==> src/rtl/uart_pkg.sv <==
// Shared definitions for the UART transmit path: frame state encoding and line idle level.
package uart_pkg;

  typedef enum logic [2:0] {
    IDLE,
    WAIT_TICK,
    START,
    DATA,
    PARITY,
    STOP
  } tx_state_t;

  localparam logic IDLE_LEVEL_DEFAULT = 1'b1;

endpackage

==> src/rtl/uart_parity_calc.sv <==
// Parity bit for a captured UART word; odd = 1 inverts the even (XOR) result.
module uart_parity_calc #(
  parameter int DATA_WIDTH = 8
) (
  input  logic [DATA_WIDTH-1:0] data,
  input  logic                  odd,
  output logic                  parity
);

  assign parity = (^data) ^ odd;

endmodule

==> src/rtl/uart_tx_frame_engine.sv <==
// UART transmit framer: start bit, LSB-first data, optional parity, one or two stop bits,
// each bit held for exactly one baud_tick interval.
//
// state     | meaning
// IDLE      | line idle, tx_ready high, accepting a word
// WAIT_TICK | word captured, line idle until the next baud_tick
// START     | start bit on the line
// DATA      | data bit bit_idx on the line
// PARITY    | parity bit on the line
// STOP      | stop bit(s) on the line
module uart_tx_frame_engine
  import uart_pkg::*;
#(
  parameter int   DATA_WIDTH = 8,
  parameter logic IDLE_LEVEL = IDLE_LEVEL_DEFAULT
) (
  input  logic                  UCLK,
  input  logic                  reset,
  input  logic                  baud_tick,
  input  logic [DATA_WIDTH-1:0] tx_data,
  input  logic                  tx_valid,
  output logic                  tx_ready,
  input  logic                  parity_en,
  input  logic                  parity_odd,
  input  logic                  stop2,
  output logic                  serial_out,
  output logic                  busy,
  output logic                  frame_done
);

  localparam int                IDX_W    = $clog2(DATA_WIDTH);
  localparam logic [IDX_W-1:0]  LAST_IDX = IDX_W'(DATA_WIDTH - 1);

  tx_state_t             state;
  logic [IDX_W-1:0]      bit_idx;
  logic [IDX_W-1:0]      nxt_idx;
  logic [DATA_WIDTH-1:0] data_q;
  logic                  par_en_q;
  logic                  par_odd_q;
  logic                  stop2_q;
  logic                  stop_cnt;
  logic                  parity_bit;

  assign nxt_idx = bit_idx + 1'b1;

  uart_parity_calc #(
    .DATA_WIDTH (DATA_WIDTH)
  ) u_parity (
    .data   (data_q),
    .odd    (par_odd_q),
    .parity (parity_bit)
  );

  always_ff @(posedge UCLK or negedge reset) begin
    if (!reset) begin
      state      <= IDLE;
      serial_out <= IDLE_LEVEL;
      tx_ready   <= 1'b0;
      busy       <= 1'b0;
      frame_done <= 1'b0;
      bit_idx    <= '0;
      data_q     <= '0;
      par_en_q   <= 1'b0;
      par_odd_q  <= 1'b0;
      stop2_q    <= 1'b0;
      stop_cnt   <= 1'b0;
    end else begin
      frame_done <= 1'b0;
      case (state)
        IDLE: begin
          serial_out <= IDLE_LEVEL;
          tx_ready   <= 1'b1;
          if (tx_valid && tx_ready) begin
            data_q    <= tx_data;
            par_en_q  <= parity_en;
            par_odd_q <= parity_odd;
            stop2_q   <= stop2;
            tx_ready  <= 1'b0;
            busy      <= 1'b1;
            state     <= WAIT_TICK;
          end
        end
        // A tick coincident with the transfer was seen while still in IDLE, so it never starts the frame.
        WAIT_TICK: if (baud_tick) begin
          serial_out <= ~IDLE_LEVEL;
          state      <= START;
        end
        START: if (baud_tick) begin
          bit_idx    <= '0;
          serial_out <= data_q[0];
          state      <= DATA;
        end
        DATA: if (baud_tick) begin
          if (bit_idx == LAST_IDX) begin
            bit_idx <= '0;
            if (par_en_q) begin
              serial_out <= parity_bit;
              state      <= PARITY;
            end else begin
              serial_out <= IDLE_LEVEL;
              stop_cnt   <= stop2_q;
              state      <= STOP;
            end
          end else begin
            bit_idx    <= nxt_idx;
            serial_out <= data_q[nxt_idx];
          end
        end
        PARITY: if (baud_tick) begin
          serial_out <= IDLE_LEVEL;
          stop_cnt   <= stop2_q;
          state      <= STOP;
        end
        STOP: if (baud_tick) begin
          if (stop_cnt) begin
            stop_cnt <= 1'b0;
          end else begin
            frame_done <= 1'b1;
            tx_ready   <= 1'b1;
            busy       <= 1'b0;
            state      <= IDLE;
          end
        end
        default: begin
          serial_out <= IDLE_LEVEL;
          state      <= IDLE;
        end
      endcase
    end
  end

endmodule

==> config.mk <==
export PLATFORM = asap7
export DESIGN_NAME = uart_tx_frame_engine
export DESIGN_NICKNAME = d
export VERILOG_FILES = /design/src/rtl/uart_pkg.sv /design/src/rtl/uart_parity_calc.sv /design/src/rtl/uart_tx_frame_engine.sv
export SDC_FILE = /design/constraint.sdc
export NUM_CORES = 1
export LEC_CHECK = 0
export CORE_ASPECT_RATIO = 0.8
export CORE_MARGIN = 1
export CORE_UTILIZATION = 60
export CORNER = TC
export CTS_CLUSTER_SIZE = 25
export DETAILED_ROUTE_END_ITERATION = 10
export DONT_BUFFER_PORTS = 1
export GPL_ROUTABILITY_DRIVEN = 0
export PLACE_DENSITY = 0.88
export SYNTH_ARGS = -nofsm -noshare
export SYNTH_HDL_FRONTEND = slang
export SYNTH_SLANG_ARGS = --single-unit
==> constraint.sdc <==
# times in ps, capacitances in fF
create_clock -name UCLK -period 440 [get_ports UCLK]
set_input_delay 22 -clock UCLK [delete_from_list [all_inputs] [get_ports UCLK]]
set_output_delay 22 -clock UCLK [all_outputs]
set_load 1 [all_outputs]
==> asap7_excerpts/config.mk <==
# From asap7/config.mk (excerpt)
# A value set with ?= is a default, which the design's own settings replace.
export DONT_USE_CELLS          = *x1p*_ASAP7* *xp*_ASAP7*
export DONT_USE_CELLS          += SDF* ICG*
export IO_PLACER_H             ?= M4
export IO_PLACER_V             ?= M5
export MIN_ROUTING_LAYER       ?= M2
export MIN_CLK_ROUTING_LAYER   ?= M4
export MAX_ROUTING_LAYER       ?= M7
==> asap7_excerpts/tech.lef <==
# From asap7/lef/asap7_tech_1x_201209.lef (excerpt)
LAYER M1
  TYPE ROUTING ;
  DIRECTION VERTICAL ;
  PITCH 0.036 ;
  WIDTH 0.018 ;
END M1
LAYER M2
  TYPE ROUTING ;
  DIRECTION HORIZONTAL ;
  WIDTH 0.018 ;
  PITCH 0.045 0.036 ;
END M2
LAYER M3
  TYPE ROUTING ;
  DIRECTION VERTICAL ;
  PITCH 0.036 ;
  WIDTH 0.018 ;
END M3
LAYER M4
  TYPE ROUTING ;
  DIRECTION HORIZONTAL ;
  PITCH 0.048 ;
  WIDTH 0.024 ;
END M4
LAYER M5
  TYPE ROUTING ;
  DIRECTION VERTICAL ;
  PITCH 0.048 ;
  WIDTH 0.024 ;
END M5
LAYER M6
  TYPE ROUTING ;
  DIRECTION HORIZONTAL ;
  PITCH 0.064 ;
  WIDTH 0.032 ;
END M6
LAYER M7
  TYPE ROUTING ;
  DIRECTION VERTICAL ;
  PITCH 0.064 ;
  WIDTH 0.032 ;
  TYPE ROUTING ;
  DIRECTION VERTICAL ;
END M7
# From asap7/lef/asap7sc7p5t_28_R_1x_220121a.lef (excerpt)
SITE asap7sc7p5t
  CLASS CORE ;
  SIZE 0.054 BY 0.270 ;
END asap7sc7p5t
==> asap7_excerpts/setRC.tcl <==
# From asap7/setRC.tcl (excerpt)
# Resistance in kohm and capacitance in fF, per um of wire. Final timing uses extracted values instead.
set_layer_rc -layer M2 -resistance 4.62311E-02 -capacitance 1.84542E-01
set_layer_rc -layer M3 -resistance 3.63251E-02 -capacitance 1.53955E-01
set_layer_rc -layer M4 -resistance 2.03083E-02 -capacitance 1.89434E-01
set_layer_rc -layer M5 -resistance 1.93005E-02 -capacitance 1.71593E-01
set_layer_rc -layer M6 -resistance 1.18619E-02 -capacitance 1.76146E-01
set_layer_rc -layer M7 -resistance 1.25311E-02 -capacitance 1.47030E-01
set_wire_rc -signal -resistance 3.23151E-02 -capacitance 1.73323E-01
set_wire_rc -clock -resistance 5.13971E-02 -capacitance 1.44549E-01
==> asap7_excerpts/cells.lib <==
/* Parts of the Liberty data used for synthesis and timing (excerpt, values as in the source).
   Cells: for some kinds of gate, the type with the most instances after synthesis of the first run.
   It also covers part of the worst setup path after synthesis of the first run. Some of that path's
   arcs have their delay table, in full. Units and nominal conditions, the same in each file, are
   given once. Everything else is left out. */
/* asap7/lib/NLDM/asap7sc7p5t_AO_RVT_TT_nldm_211120.lib.gz */
library (asap7sc7p5t_AO_RVT_TT_nldm_211120) {
  delay_model : table_lookup;
  capacitive_load_unit (1,ff);
  leakage_power_unit : "1pW";
  time_unit : "1ps";
  voltage_unit : "1V";
  nom_temperature : 25;
  nom_voltage : 0.7;
  operating_conditions (PVT_0P7V_25C) {
    process : 1;
    temperature : 25;
    voltage : 0.7;
  }
  cell (AO21x1_ASAP7_75t_R) {
    area : 0.08748;
    leakage_power () {
      value : 121.333;
    }
    pin (Y) {
      direction : output;
      function : "(A1 * A2) + (B)";
      max_capacitance : 46.08;
    }
    pin (A1) {
      direction : input;
      capacitance : 0.556025;
      rise_capacitance : 0.556025;
      fall_capacitance : 0.547479;
    }
    pin (A2) {
      direction : input;
      capacitance : 0.57002;
      rise_capacitance : 0.57002;
      fall_capacitance : 0.56961;
    }
    pin (B) {
      direction : input;
      capacitance : 0.570737;
      rise_capacitance : 0.56451;
      fall_capacitance : 0.570737;
    }
  }
}
/* asap7/lib/NLDM/asap7sc7p5t_INVBUF_RVT_TT_nldm_220122.lib.gz */
library (asap7sc7p5t_INVBUF_RVT_TT_nldm_211120) {
  lu_table_template (delay_template_7x7_x1) {
    variable_1 : input_net_transition;
    variable_2 : total_output_net_capacitance;
  }
  cell (BUFx6f_ASAP7_75t_R) {
    area : 0.1458;
    pin (Y) {
      direction : output;
      function : "A";
      max_capacitance : 184.32;
      timing () {
        related_pin : "A";
        timing_sense : positive_unate;
        timing_type : combinational;
        cell_fall (delay_template_7x7_x1) {
          index_1 ("5, 10, 20, 40, 80, 160, 320");
          index_2 ("2.88, 5.76, 11.52, 23.04, 46.08, 92.16, 184.32");
          values ( \
            "15.8558, 18.1043, 21.8641, 28.5753, 41.4033, 66.7055, 117.228", \
            "17.6858, 19.9362, 23.7036, 30.4251, 43.2495, 68.5685, 119.083", \
            "21.2604, 23.4789, 27.2467, 33.9522, 46.7578, 72.028, 122.543", \
            "27.2737, 29.6023, 33.501, 40.2615, 53.0502, 78.4474, 128.971", \
            "35.5785, 38.1133, 42.1747, 49.1103, 61.9839, 87.2891, 137.748", \
            "46.8189, 49.6562, 54.0969, 61.3466, 74.2953, 99.6163, 150.213", \
            "62.2754, 65.5446, 70.569, 78.3292, 91.6669, 116.761, 167" \
          );
        }
      }
    }
    pin (A) {
      direction : input;
      capacitance : 1.20287;
      rise_capacitance : 1.20169;
      fall_capacitance : 1.20287;
    }
  }
  cell (INVx1_ASAP7_75t_R) {
    area : 0.04374;
    leakage_power () {
      value : 51.1588;
    }
    pin (Y) {
      direction : output;
      function : "!A";
      max_capacitance : 46.08;
    }
    pin (A) {
      direction : input;
      capacitance : 0.619928;
      rise_capacitance : 0.619928;
      fall_capacitance : 0.619647;
    }
  }
}
/* asap7/lib/NLDM/asap7sc7p5t_SEQ_RVT_TT_nldm_220123.lib */
library (asap7sc7p5t_SEQ_RVT_TT_nldm_220123) {
  lu_table_template (delay_template_7x7) {
    variable_1 : input_net_transition;
    variable_2 : total_output_net_capacitance;
  }
  cell (DFFASRHQNx1_ASAP7_75t_R) {
    area : 0.37908;
    leakage_power () {
      value : 288.555;
    }
    pin (QN) {
      direction : output;
      function : "IQN";
      max_capacitance : 46.08;
      timing () {
        related_pin : "CLK";
        timing_sense : non_unate;
        timing_type : rising_edge;
        cell_fall (delay_template_7x7) {
          index_1 ("5, 10, 20, 40, 80, 160, 320");
          index_2 ("0.72, 1.44, 2.88, 5.76, 11.52, 23.04, 46.08");
          values ( \
            "52.3163, 58.133, 67.2161, 80.6453, 102.26, 141.037, 216.121", \
            "54.0278, 59.8579, 68.9454, 82.3745, 103.994, 142.767, 217.848", \
            "57.3852, 63.2169, 72.3062, 85.7377, 107.359, 146.133, 221.215", \
            "63.0432, 68.8819, 77.9739, 91.4094, 113.046, 151.79, 226.828", \
            "71.2421, 77.1001, 86.1947, 99.6339, 121.274, 160.028, 235.072", \
            "82.509, 88.3227, 97.4044, 110.844, 132.466, 171.227, 246.26", \
            "97.6352, 103.419, 112.47, 125.896, 147.549, 186.348, 261.403" \
          );
        }
      }
    }
    pin (CLK) {
      direction : input;
      capacitance : 0.462899;
      rise_capacitance : 0.462899;
      fall_capacitance : 0.461096;
    }
    pin (D) {
      direction : input;
      capacitance : 0.561679;
      rise_capacitance : 0.561679;
      fall_capacitance : 0.558755;
    }
    pin (RESETN) {
      direction : input;
      capacitance : 0.73979;
      rise_capacitance : 0.73979;
      fall_capacitance : 0.737324;
    }
    pin (SETN) {
      direction : input;
      capacitance : 1.07945;
      rise_capacitance : 1.07724;
      fall_capacitance : 1.07945;
    }
    ff (IQN,IQNN) {
      clear : "!SETN";
      clocked_on : "CLK";
      next_state : "!D";
      preset : "!RESETN";
    }
  }
}
/* asap7/lib/NLDM/asap7sc7p5t_SIMPLE_RVT_TT_nldm_211120.lib.gz */
library (asap7sc7p5t_SIMPLE_RVT_TT_nldm_211120) {
  cell (AND3x1_ASAP7_75t_R) {
    area : 0.08748;
    leakage_power () {
      value : 100.76;
    }
    pin (Y) {
      direction : output;
      function : "(A * B * C)";
      max_capacitance : 46.08;
    }
    pin (A) {
      direction : input;
      capacitance : 0.589755;
      rise_capacitance : 0.589102;
      fall_capacitance : 0.589755;
    }
    pin (B) {
      direction : input;
      capacitance : 0.553015;
      rise_capacitance : 0.553015;
      fall_capacitance : 0.541101;
    }
    pin (C) {
      direction : input;
      capacitance : 0.55229;
      rise_capacitance : 0.55229;
      fall_capacitance : 0.539277;
    }
  }
}
**Use of the excerpt's cells after synthesis of the first run**

Cells by type:

| cell type | number | area (sq um) |
|---|---|---|
| DFFASRHQNx1 | 22 | 8.340 |
| AO21x1 | 19 | 1.662 |
| AND3x1 | 14 | 1.225 |
| INVx1 | 12 | 0.525 |
| BUFx6f | 3 | 0.437 |
| types not in the excerpt (27) | 66 | 7.509 |
| total | 136 | 19.698 |

**Worst setup path after synthesis of the first run, arc by arc**

No wires, ideal clock.

- Kind: register -> register
- Clock arrival at the launching flip-flop: 0.0 ps

Arc by arc:

| cell type | arc | edges | input transition (ps) | fanout | load (fF) | arc delay (ps) |
|---|---|---|---|---|---|---|
| DFFASRHQNx1 | CLK -> QN | rise -> fall | 0.0 | 1 | 1.20 | 54.5 |
| BUFx6f | A -> Y | fall -> fall | 25.6 | 9 | 5.46 | 25.0 |
| OR3x1 | C -> Y | fall -> fall | 11.3 | 4 | 2.54 | 37.5 |
| AND4x1 | D -> Y | fall -> fall | 24.5 | 1 | 0.96 | 23.7 |
| AOI211x1 | C -> Y | fall -> rise | 10.4 | 4 | 2.60 | 24.7 |
| AND5x1 | E -> Y | rise -> rise | 43.0 | 1 | 0.86 | 46.0 |
| AO211x2 | C -> Y | rise -> rise | 18.1 | 1 | 0.56 | 23.4 |

- Data arrival time: 234.8 ps
- Required time: 421.0 ps
- Slack: 186.2 ps

==> results.cfg, run 1 <==
[critical_path]
worstPathArrival_ps = 369
timing.rr.start = state[2]$_DFFE_PN0P_
r2r_slack_ps = 125
critPathMaxFanout = 17
critical_path.startpoint_type = register
cp_data_required_time_ps = 493
r2r_cells = 5
crit_path_start = state[2]$_DFFE_PN0P_
r2r-end = data_q[1]$_DFFE_PN0P_
endpoint_kind = register
path_class = reg2reg

[global_route]
grt_usage_pct = 9.64
grt_util_m2_pct = 20.2
grt_util_m3_pct = 21.5
grt_use_m4_pct = 2.36
grt_max_degree = 22
grt_pass1_wl_um = 706
overflow = 0
grt_pass1_vias = 1396
top_usage_layer = M3

[die]
die_w_um = 8.41
die_h_um = 7.12
die_area_um2 = 59.9
core.rowCount = 18
initial_core_util_pct = 63.6
boundaryPins = 19
core_um2 = 31.0

[logic_synthesis]
synth.distinct_cells = 32
ys_ff_latch = 22
syn_area_per_cell_um2 = 0.145
synth_top_area_share_pct = 42.3
synth_warnings = 1
syn_inst = 136
synth_top_flop_cell = DFFASRHQNx1
seq_area_frac_synth_pct = 42.3
async_flop_share_pct = 100
yosys.area.top_type = DFFASRHQNx1
syn-cell-area_um2 = 19.7
synth_area_leaders = DFFASRHQNx1 42%, AO21x1 8.4%, AND3x1 6.2%

[power]
leakagePower_uw = 0.0141
ir_worst_vdd_uv = 3660
power_density_nw_per_um2 = 16500

[routing]
vias = 1627
dr.pass1.iters = 2
antenna_left = 0
drtIter0Drc = 20
wire_per_inst_um = 2.13
vias_per_cell = 7.43
drc_errors = 0
wirelength_um = 466

[finish]
nets = 199
syn_to_final_growth_pct = 18.0
nFillCells = 117
drive_gt1_share_pct = 29.0
final_cell_mix = 34 x BUFx2, 22 x DFFASRHQNx1, 22 x TIEHIx1, 19 x AO21x1, 14 x AND3x1
final_common_cell = BUFx2
fin_area_um2 = 23.2
diodes = 0

[sta]
skew_ps = 6.30
post-route-min-period_ps = 315
hold_violations = 1
setup_viol = 0
tightest_slew_ps = 147
hold_slack_ps = -0.596
slew_headroom_pct = 54.0
setup_tns_ps = 0
fin_crit_sh_pct = 71.7
rsz0062_at_grt = false
fmax_ghz = 3.17
maxSlewViolCount = 0

[place]
placed_area_um2 = 20.7
io_buffer_count = 0
place_hpwl_um = 247

[cts]
clock_latency_ps = 51
clk_pin_slew_ps = 44
cts.sinks = 22
cts_tree = built
hold_buffers = 29
cts_buffer_depth = 2
clock_tree.root_cell = BUFx2
numCtsBuffers = 3
cts_resized = 0
cts_post_setup_buffers_inserted = 0
h-tree-depth = 1

[worst_hold_path]
whs_endpoint = bit_idx[0]$_DFFE_PN0P_
hold_class = in2reg
worstHoldStart = baud_tick
min_path_cells = 3

[status]
violations = hold timing
status = finished, violations left

[job]
max_cap_viol_count = 0
[report_power, final]
group	switching (uW)	internal, uW
clock	19.8	8.06
sequential	42.6	97.4
combinational	102	113
total	164	218
[registers in the layout, indices dropped and copies added, names as in the netlist]
| register | count |
|---|---|
| bit_idx | 3 |
| stop_cnt | 1 |
| par_en_q | 1 |
| stop2_q | 1 |
| data_q | 8 |
| serial_out | 1 |
| busy | 1 |
| par_odd_q | 1 |
| frame_done | 1 |
| tx_ready | 1 |
| state | 3 |
[kinds of logic after synthesis]
| logic type | Yosys count | synth area share [%] |
|---|---|---|
| AOI/OAI and AO/OA | 36 | 20.5 |
| xor gates and xnor gates | 8 | 6.66 |
| and+or+nand+nor | 46 | 22.1 |
| buffers and inverters | 23 | 8.22 |
| other | 1 | 0.222 |
| DFF | 22 | 42.3 |
[cells in the mapped netlist (2+ instances only)]
library cell and count:
INVx1 12, AO22x1 2, BUFx6f 3, OA21x2 4, AND3x1 14, AND2x2 3
DFFASRHQNx1 22, OR4x1 2, XNOR2x1 2, NAND2x1 5, AND5x1 2, INVx2 2
AO21x1 19, OAI22x1 2, BUFx3 4, AOI211x1 2, OAI21x1 3, OR3x1 5
NOR2x1 10, XNOR2x2 6
[layout make-up]
type	count	area (um2)	area share [%]
Tie cell	22	0.962	4.14
Tap cell	36	1.05	4.52
Sequential cell	22	8.34	35.9
Multi-Input combinational cell	90	9.70	41.7
Timing Repair Buffer	31	2.26	9.72
Clock buffer	3	0.219	0.941
Clock inverter	1	0.0729	0.314
Inverter	14	0.642	2.76
[layer usage]
metal	wire length (um)	share of wire (%)	vias up
M2	132	28	847
M7	0	0	-
M3	250	54	211
M1	-	-	536
M5	17	3.6	0
M4	65	14	33
M6	0	0	0
[worst max-delay path, stage by stage, from the launching register on]
cell,delay (ps)
DFFASRHQNx1,105
AND3x1,45
AND3x1,86
NOR2x1,30
AO21x1,29
BUFx2,21
[how the worst max path moves through the flow]
stage,endpoint,slack [ps],depth (start not counted)
after detailed placement,par_en_q$_DFFE_PN0P_,144,4
final,data_q[1]$_DFFE_PN0P_,125,5
after floorplan,state[1]$_DFFE_PN0P_,186,6
after global routing,data_q[4]$_DFFE_PN0P_,121,5
after CTS,data_q[2]$_DFFE_PN0P_,137,5
after global placement,par_en_q$_DFFE_PN0P_,150,4
[per-stage QoR]
| stage | std cells | setup WS, ps | hold WS, ps | total power, uW | utilization (%) |
|---|---|---|---|---|---|
| CTS | 217 | 137 | 0.00887 | 369 | 74.6 |
| floorplan | 157 | 186 | -4.67 | 320 | - |
| global route | 219 | 121 | -0.216 | 391 | 75.0 |
| global placement | 184 | 150 | -2.08 | 318 | 66.8 |
| detailed placement | 184 | 144 | -2.21 | 323 | 66.8 |
| finish | 219 | 125 | -0.596 | 382 | 75.0 |
Power figures use the tool's default switching activity.
==> run 2, diff against run 1 <==
--- a/config.mk
+++ b/config.mk
@@ -7,13 +7,13 @@
 export LEC_CHECK = 0
 export CORE_ASPECT_RATIO = 0.8
 export CORE_MARGIN = 1
-export CORE_UTILIZATION = 60
+export CORE_UTILIZATION = 56
 export CORNER = TC
 export CTS_CLUSTER_SIZE = 25
 export DETAILED_ROUTE_END_ITERATION = 10
 export DONT_BUFFER_PORTS = 1
 export GPL_ROUTABILITY_DRIVEN = 0
-export PLACE_DENSITY = 0.88
+export PLACE_DENSITY = 0.87
 export SYNTH_ARGS = -nofsm -noshare
 export SYNTH_HDL_FRONTEND = slang
 export SYNTH_SLANG_ARGS = --single-unit
==> constraint.sdc (replaced) <==
# times in ps, capacitances in fF
create_clock -name UCLK -period 280 [get_ports UCLK]
set_input_delay 14 -clock UCLK [delete_from_list [all_inputs] [get_ports UCLK]]
set_output_delay 14 -clock UCLK [all_outputs]
set_load 1 [all_outputs]
==> run 2 against run 1 <==
The run now ends clean. Critical path depth unchanged. Register-to-register slack got worse by 120 ps. First-iteration DRC count rose to 3.3 times the previous value. Critical path type unchanged. Largest cell class unchanged. Highest routed layer unchanged.
==> results.cfg, run 2 (synthesis results as in run 1) <==
[status]
status = finished clean

[global_route]
grt_pass1_wl_um = 840
grt_util_m2_pct = 22.5
grt_pass1_vias = 1587
grt_util_m3_pct = 24.9
grt_use_m4_pct = 1.74
overflow = 0
grt_max_degree = 22
grt_usage_pct = 10.8
top_usage_layer = M3

[cts]
clock_tree.root_cell = BUFx2
clock_latency_ps = 50
cts_tree = built
h-tree-depth = 1
clk_pin_slew_ps = 42
numCtsBuffers = 3
cts.sinks = 22
cts_buffer_depth = 2

[sta]
slew_headroom_pct = 71.2
post-route-min-period_ps = 279
fmax_ghz = 3.59
skew_ps = 5.08
setup_viol = 0
hold_violations = 0
maxSlewViolCount = 0
tightest_slew_ps = 92.2
fin_crit_sh_pct = 99.6
setup_tns_ps = 0

[critical_path]
r2r_slack_ps = 1
worstPathArrival_ps = 319
endpoint_kind = register
timing.rr.start = state[0]$_DFFE_PN0P_
cp_data_required_time_ps = 320
path_class = reg2reg
r2r_cells = 5
critPathMaxFanout = 8
critical_path.startpoint_type = register
r2r-end = state[1]$_DFFE_PN0P_

[die]
die_w_um = 8.63
initial_core_util_pct = 58.3
core_um2 = 33.8
die_h_um = 7.30
boundaryPins = 19
core.rowCount = 19
die_area_um2 = 63.0

[routing]
wirelength_um = 529
drc_errors = 0
antenna_left = 0
dr.pass1.iters = 4
vias = 1741
wire_per_inst_um = 2.19
vias_per_cell = 7.19
drtIter0Drc = 66

[job]
max_cap_viol_count = 0

[power]
pwr-share-seq_pct = 30.7
p_int_uw = 383
power_density_nw_per_um2 = 26100
swShare_pct = 41.6
p_clk_share_pct = 8.2
leakagePower_uw = 0.0165
ir_worst_vdd_uv = 7180
switching_power_uw = 273
comb_power_share_pct = 61.1

[finish]
diodes = 0
utilization_pct = 74.4
largest-register = data_q
final_cell_mix = 44 x BUFx2, 22 x DFFASRHQNx1, 22 x TIEHIx1, 19 x AO21x1, 14 x AND3x1
largest_reg_flops = 8
drive_gt1_share_pct = 36.3
nets = 220
reg_top3 = data_q: 8 flops, bit_idx: 3 flops, state: 3 flops
fin_cells = 242
final_common_cell = BUFx2
syn_to_final_growth_pct = 27.7

[worst_hold_path]
whs_endpoint = stop2_q$_DFFE_PN0P_
hold_class = in2reg
min_path_cells = 3
worstHoldStart = tx_valid

[place]
place_hpwl_um = 254
io_buffer_count = 0
dp_cells = 195
[run 2: worst max path at each step]
stage,start,endpoint,slack (ps)
3_5_place_dp,state[0]$_DFFE_PN0P_,state[1]$_DFFE_PN0P_,17
5_1_grt,state[0]$_DFFE_PN0P_,state[1]$_DFFE_PN0P_,-0.8
2_1_floorplan,bit_idx[1]$_DFFE_PN0P_,state[1]$_DFFE_PN0P_,26
3_3_place_gp,state[1]$_DFFE_PN0P_,state[1]$_DFFE_PN0P_,25
6_report,state[0]$_DFFE_PN0P_,state[1]$_DFFE_PN0P_,1
4_1_cts,state[0]$_DFFE_PN0P_,state[1]$_DFFE_PN0P_,15
[run 2: power by group through the flow]
stage | Clock (uW) | Combinational [uW] | Sequential (uW)
CTS | 51.0 | 368 | 198
finish | 53.7 | 401 | 201
detailed placement | 0 | 331 | 201
floorplan | 0 | 313 | 189
global placement | 0 | 325 | 199
global route | 55.4 | 410 | 202
[run 2: critical path, stage by stage (launching register included)]
cell and delay [ps]:
DFFASRHQNx1 87, INVx2 32, AND3x1 48, OAI21x1 28, NAND2x1 35, AO211x2 35
[run 2: final cells by class]
cell class | instances | area [um2]
Multi-Input combinational cell | 90 | 9.70
Sequential cell | 22 | 8.34
Tap cell | 38 | 1.11
Fill cell | 125 | 8.65
Timing Repair Buffer | 52 | 4.01
Clock buffer | 4 | 0.394
Tie cell | 22 | 0.962
Inverter | 14 | 0.642
[run 2: metal layers]
layer	wire length [um]	up-vias	share of wire, %
M4	86	29	16
M7	0	-	0
M3	275	232	52
M1	-	579	-
M6	0	0	0
M2	154	901	29
M5	13	0	2.5
[run 2: what timing repair did]
action                                  4_1_cts  5_1_grt
hold endpoints to repair                     37        0
setup buffers                                 0        2
endpoints found under the setup margin        0        1
hold buffers                                 41        0
resized for setup                             0        0
[run 2: per-stage QoR]
step | hold slack [ps] | power [uW] | setup slack (ps) | instance area, um2
5_1_grt | 2.94 | 667 | -0.842 | 25.2
3_3_place_gp | -10.2 | 525 | 25.2 | 21.6
4_1_cts | 5.10 | 617 | 15.0 | 25.0
2_1_floorplan | -12.7 | 503 | 26.2 | 20.6
6_report | 2.67 | 656 | 1.07 | 25.2
3_5_place_dp | -9.94 | 532 | 17.0 | 21.6
==> run 3, diff against run 2 <==
--- a/config.mk
+++ b/config.mk
@@ -5,15 +5,17 @@
 export SDC_FILE = /design/constraint.sdc
 export NUM_CORES = 1
 export LEC_CHECK = 0
+export CELL_PAD_IN_SITES_DETAIL_PLACEMENT = 1
+export CELL_PAD_IN_SITES_GLOBAL_PLACEMENT = 1
 export CORE_ASPECT_RATIO = 0.8
-export CORE_MARGIN = 1
-export CORE_UTILIZATION = 56
+export CORE_MARGIN = 2.5
+export CORE_UTILIZATION = 45
 export CORNER = TC
 export CTS_CLUSTER_SIZE = 25
 export DETAILED_ROUTE_END_ITERATION = 10
 export DONT_BUFFER_PORTS = 1
 export GPL_ROUTABILITY_DRIVEN = 0
-export PLACE_DENSITY = 0.87
+export PLACE_DENSITY = 0.86
 export SYNTH_ARGS = -nofsm -noshare
 export SYNTH_HDL_FRONTEND = slang
 export SYNTH_SLANG_ARGS = --single-unit
==> run 3 against run 2 <==
Sequential share of layout area rose by 0.19 points. Critical path depth rose by 1. Hold slack got worse by 1.1 ps. First-iteration DRC count fell by 35%. Global-route usage fell by 5.5 points. Non-clock buffer count fell by 3. Clock power fell by 16%. Clock skew rose by 1.5 ps. Critical path type unchanged. Largest power group unchanged.
==> results.cfg, run 3 (synthesis results as in run 1) <==
[die]
initial_core_util_pct = 47.3
core_um2 = 41.6
core.rowCount = 21
die_h_um = 10.9
die_area_um2 = 135
die_w_um = 12.4
boundaryPins = 19

[critical_path]
path_class = reg2reg
worstPathArrival_ps = 318
critPathMaxFanout = 5
critical_path.startpoint_type = register
cp_data_required_time_ps = 322
slowest_delay_ps = 84
endpoint_kind = register
slowest_stage = DFFASRHQNx1
cp_cell_sequence = BUFx3, AND3x1, OA21x2, AOI211x1, AND5x1, AO211x2

[power]
p_int_uw = 370
swShare_pct = 42.8
switching_power_uw = 276
leakagePower_uw = 0.0162
ir_worst_vdd_uv = 6810
p_clk_share_pct = 6.9
power_density_nw_per_um2 = 25800
pwr-share-seq_pct = 30.9
p_total_uw = 646
comb_power_share_pct = 62.2

[finish]
largest_reg_flops = 8
nets = 217
final_cell_mix = 42 x BUFx2, 22 x DFFASRHQNx1, 22 x TIEHIx1, 19 x AO21x1, 13 x AND3x1
syn_to_final_growth_pct = 26.9
largest-register = data_q
utilization_pct = 60.0
drive_gt1_share_pct = 35.8
seq_area_um2 = 8.34
final_common_cell = BUFx2
multi_input_area_um2 = 9.71
nFillCells = 316
diodes = 0
fin_area_um2 = 25.0
reg_top3 = data_q: 8 flops, bit_idx: 3 flops, state: 3 flops

[global_route]
overflow = 0
grt_usage_pct = 5.35
grt_max_degree = 23
grt_pass1_wl_um = 924
grt_pass1_vias = 1588

[routing]
drc_errors = 0
drtIter0Drc = 43
vias_per_cell = 7.06
vias = 1715
antenna_left = 0
dr.pass1.iters = 2
wl_m2_um = 211
wl_m4_um = 73
dr_wl_m3_um = 311
wire_per_inst_um = 2.53
wirelength_um = 614

[sta]
rsz0062_at_grt = false
setup_viol = 0
tightest_slew_ps = 103
post-route-min-period_ps = 275
fmax_ghz = 3.63
skew_ps = 6.60
hold_violations = 0
setup_tns_ps = 0
slew_headroom_pct = 67.7
maxSlewViolCount = 0
fin_crit_sh_pct = 98.4

[cts]
cts_buffer_depth = 2
clock_latency_ps = 52
h-tree-depth = 1
cts.sinks = 22
cts_tree = built
numCtsBuffers = 3
clk_pin_slew_ps = 45
clock_tree.root_cell = BUFx2

[place]
io_buffer_count = 0
place_hpwl_um = 333
placed_area_um2 = 21.8

[worst_hold_path]
hold_class = in2async

[status]
status = finished clean

[job]
max_cap_viol_count = 0
run 3: worst paths after layout:
path | start | end | slack (ps) | cells past startpoint
min reg2reg | busy$_DFFE_PN0P_ | busy$_DFFE_PN0P_ | 63 | 1
max in group asynchronous | reset | serial_out$_DFFE_PN1P_ | 223 | 3
min | reset | bit_idx[1]$_DFFE_PN0P_ | 2 | 3
min in group UCLK | baud_tick | stop_cnt$_DFFE_PN0P_ | 7 | 3
max reg2reg | state[0]$_DFFE_PN0P_ | state[1]$_DFFE_PN0P_ | 5 | 6
max | state[0]$_DFFE_PN0P_ | state[1]$_DFFE_PN0P_ | 5 | 6
run 3: metal layers:
metal | global-route usage [%] | vias to the layer above | part of all wire (%)
M7 | 0 | - | 0
M6 | 0 | 0 | 0
M5 | 1.21 | 0 | 2.8
M4 | 2.18 | 18 | 12
M3 | 11.1 | 160 | 51
M2 | 11.4 | 965 | 34
M1 | - | 572 | -
run 3: per-stage QoR:
| stage | instances | worst slack, ps | hold WS (ps) |
|---|---|---|---|
| finish | 243 | 4.54 | 1.60 |
| global route | 243 | 0.408 | 2.07 |
| CTS | 241 | 10.7 | 2.61 |
| detailed placement | 199 | 16.2 | -8.71 |
| global placement | 199 | 23.8 | -8.70 |
| floorplan | 157 | 26.2 | -12.7 |
run 3: layout make-up:
type                       count  share of cell area [%]
timing repair buffer          49                    15.3
clock inverter                 1                   0.292
tap                           42                    4.90
inverter                      14                    2.57
clock buffer                   3                   0.875
tie                           22                    3.85
sequential                    22                    33.4
multi-input combinational     90                    38.8
run 3: worst max-delay path, delay by kind of cell, from the launching register on:
family,cells,cell delay (ps)
DFF,1,84
buffers and inverters,1,34
AOI/OAI and AO/OA,3,75
and+or+nand+nor,2,71
run 3: power groups by stage:
stage | Combinational [uW] | Clock (uW) | Sequential (uW)
detailed placement | 343 | 0 | 200
floorplan | 313 | 0 | 189
CTS | 379 | 43.2 | 196
finish | 402 | 44.9 | 200
global placement | 333 | 0 | 198
global route | 414 | 47.8 | 202
run 3: what timing repair did:
item | CTS | global route
resized for setup | 0 | 1
setup endpoints to repair | 0 | 7
hold buffers | 38 | 1
setup buffers | 0 | 1
endpoints found under the hold margin | 37 | 1
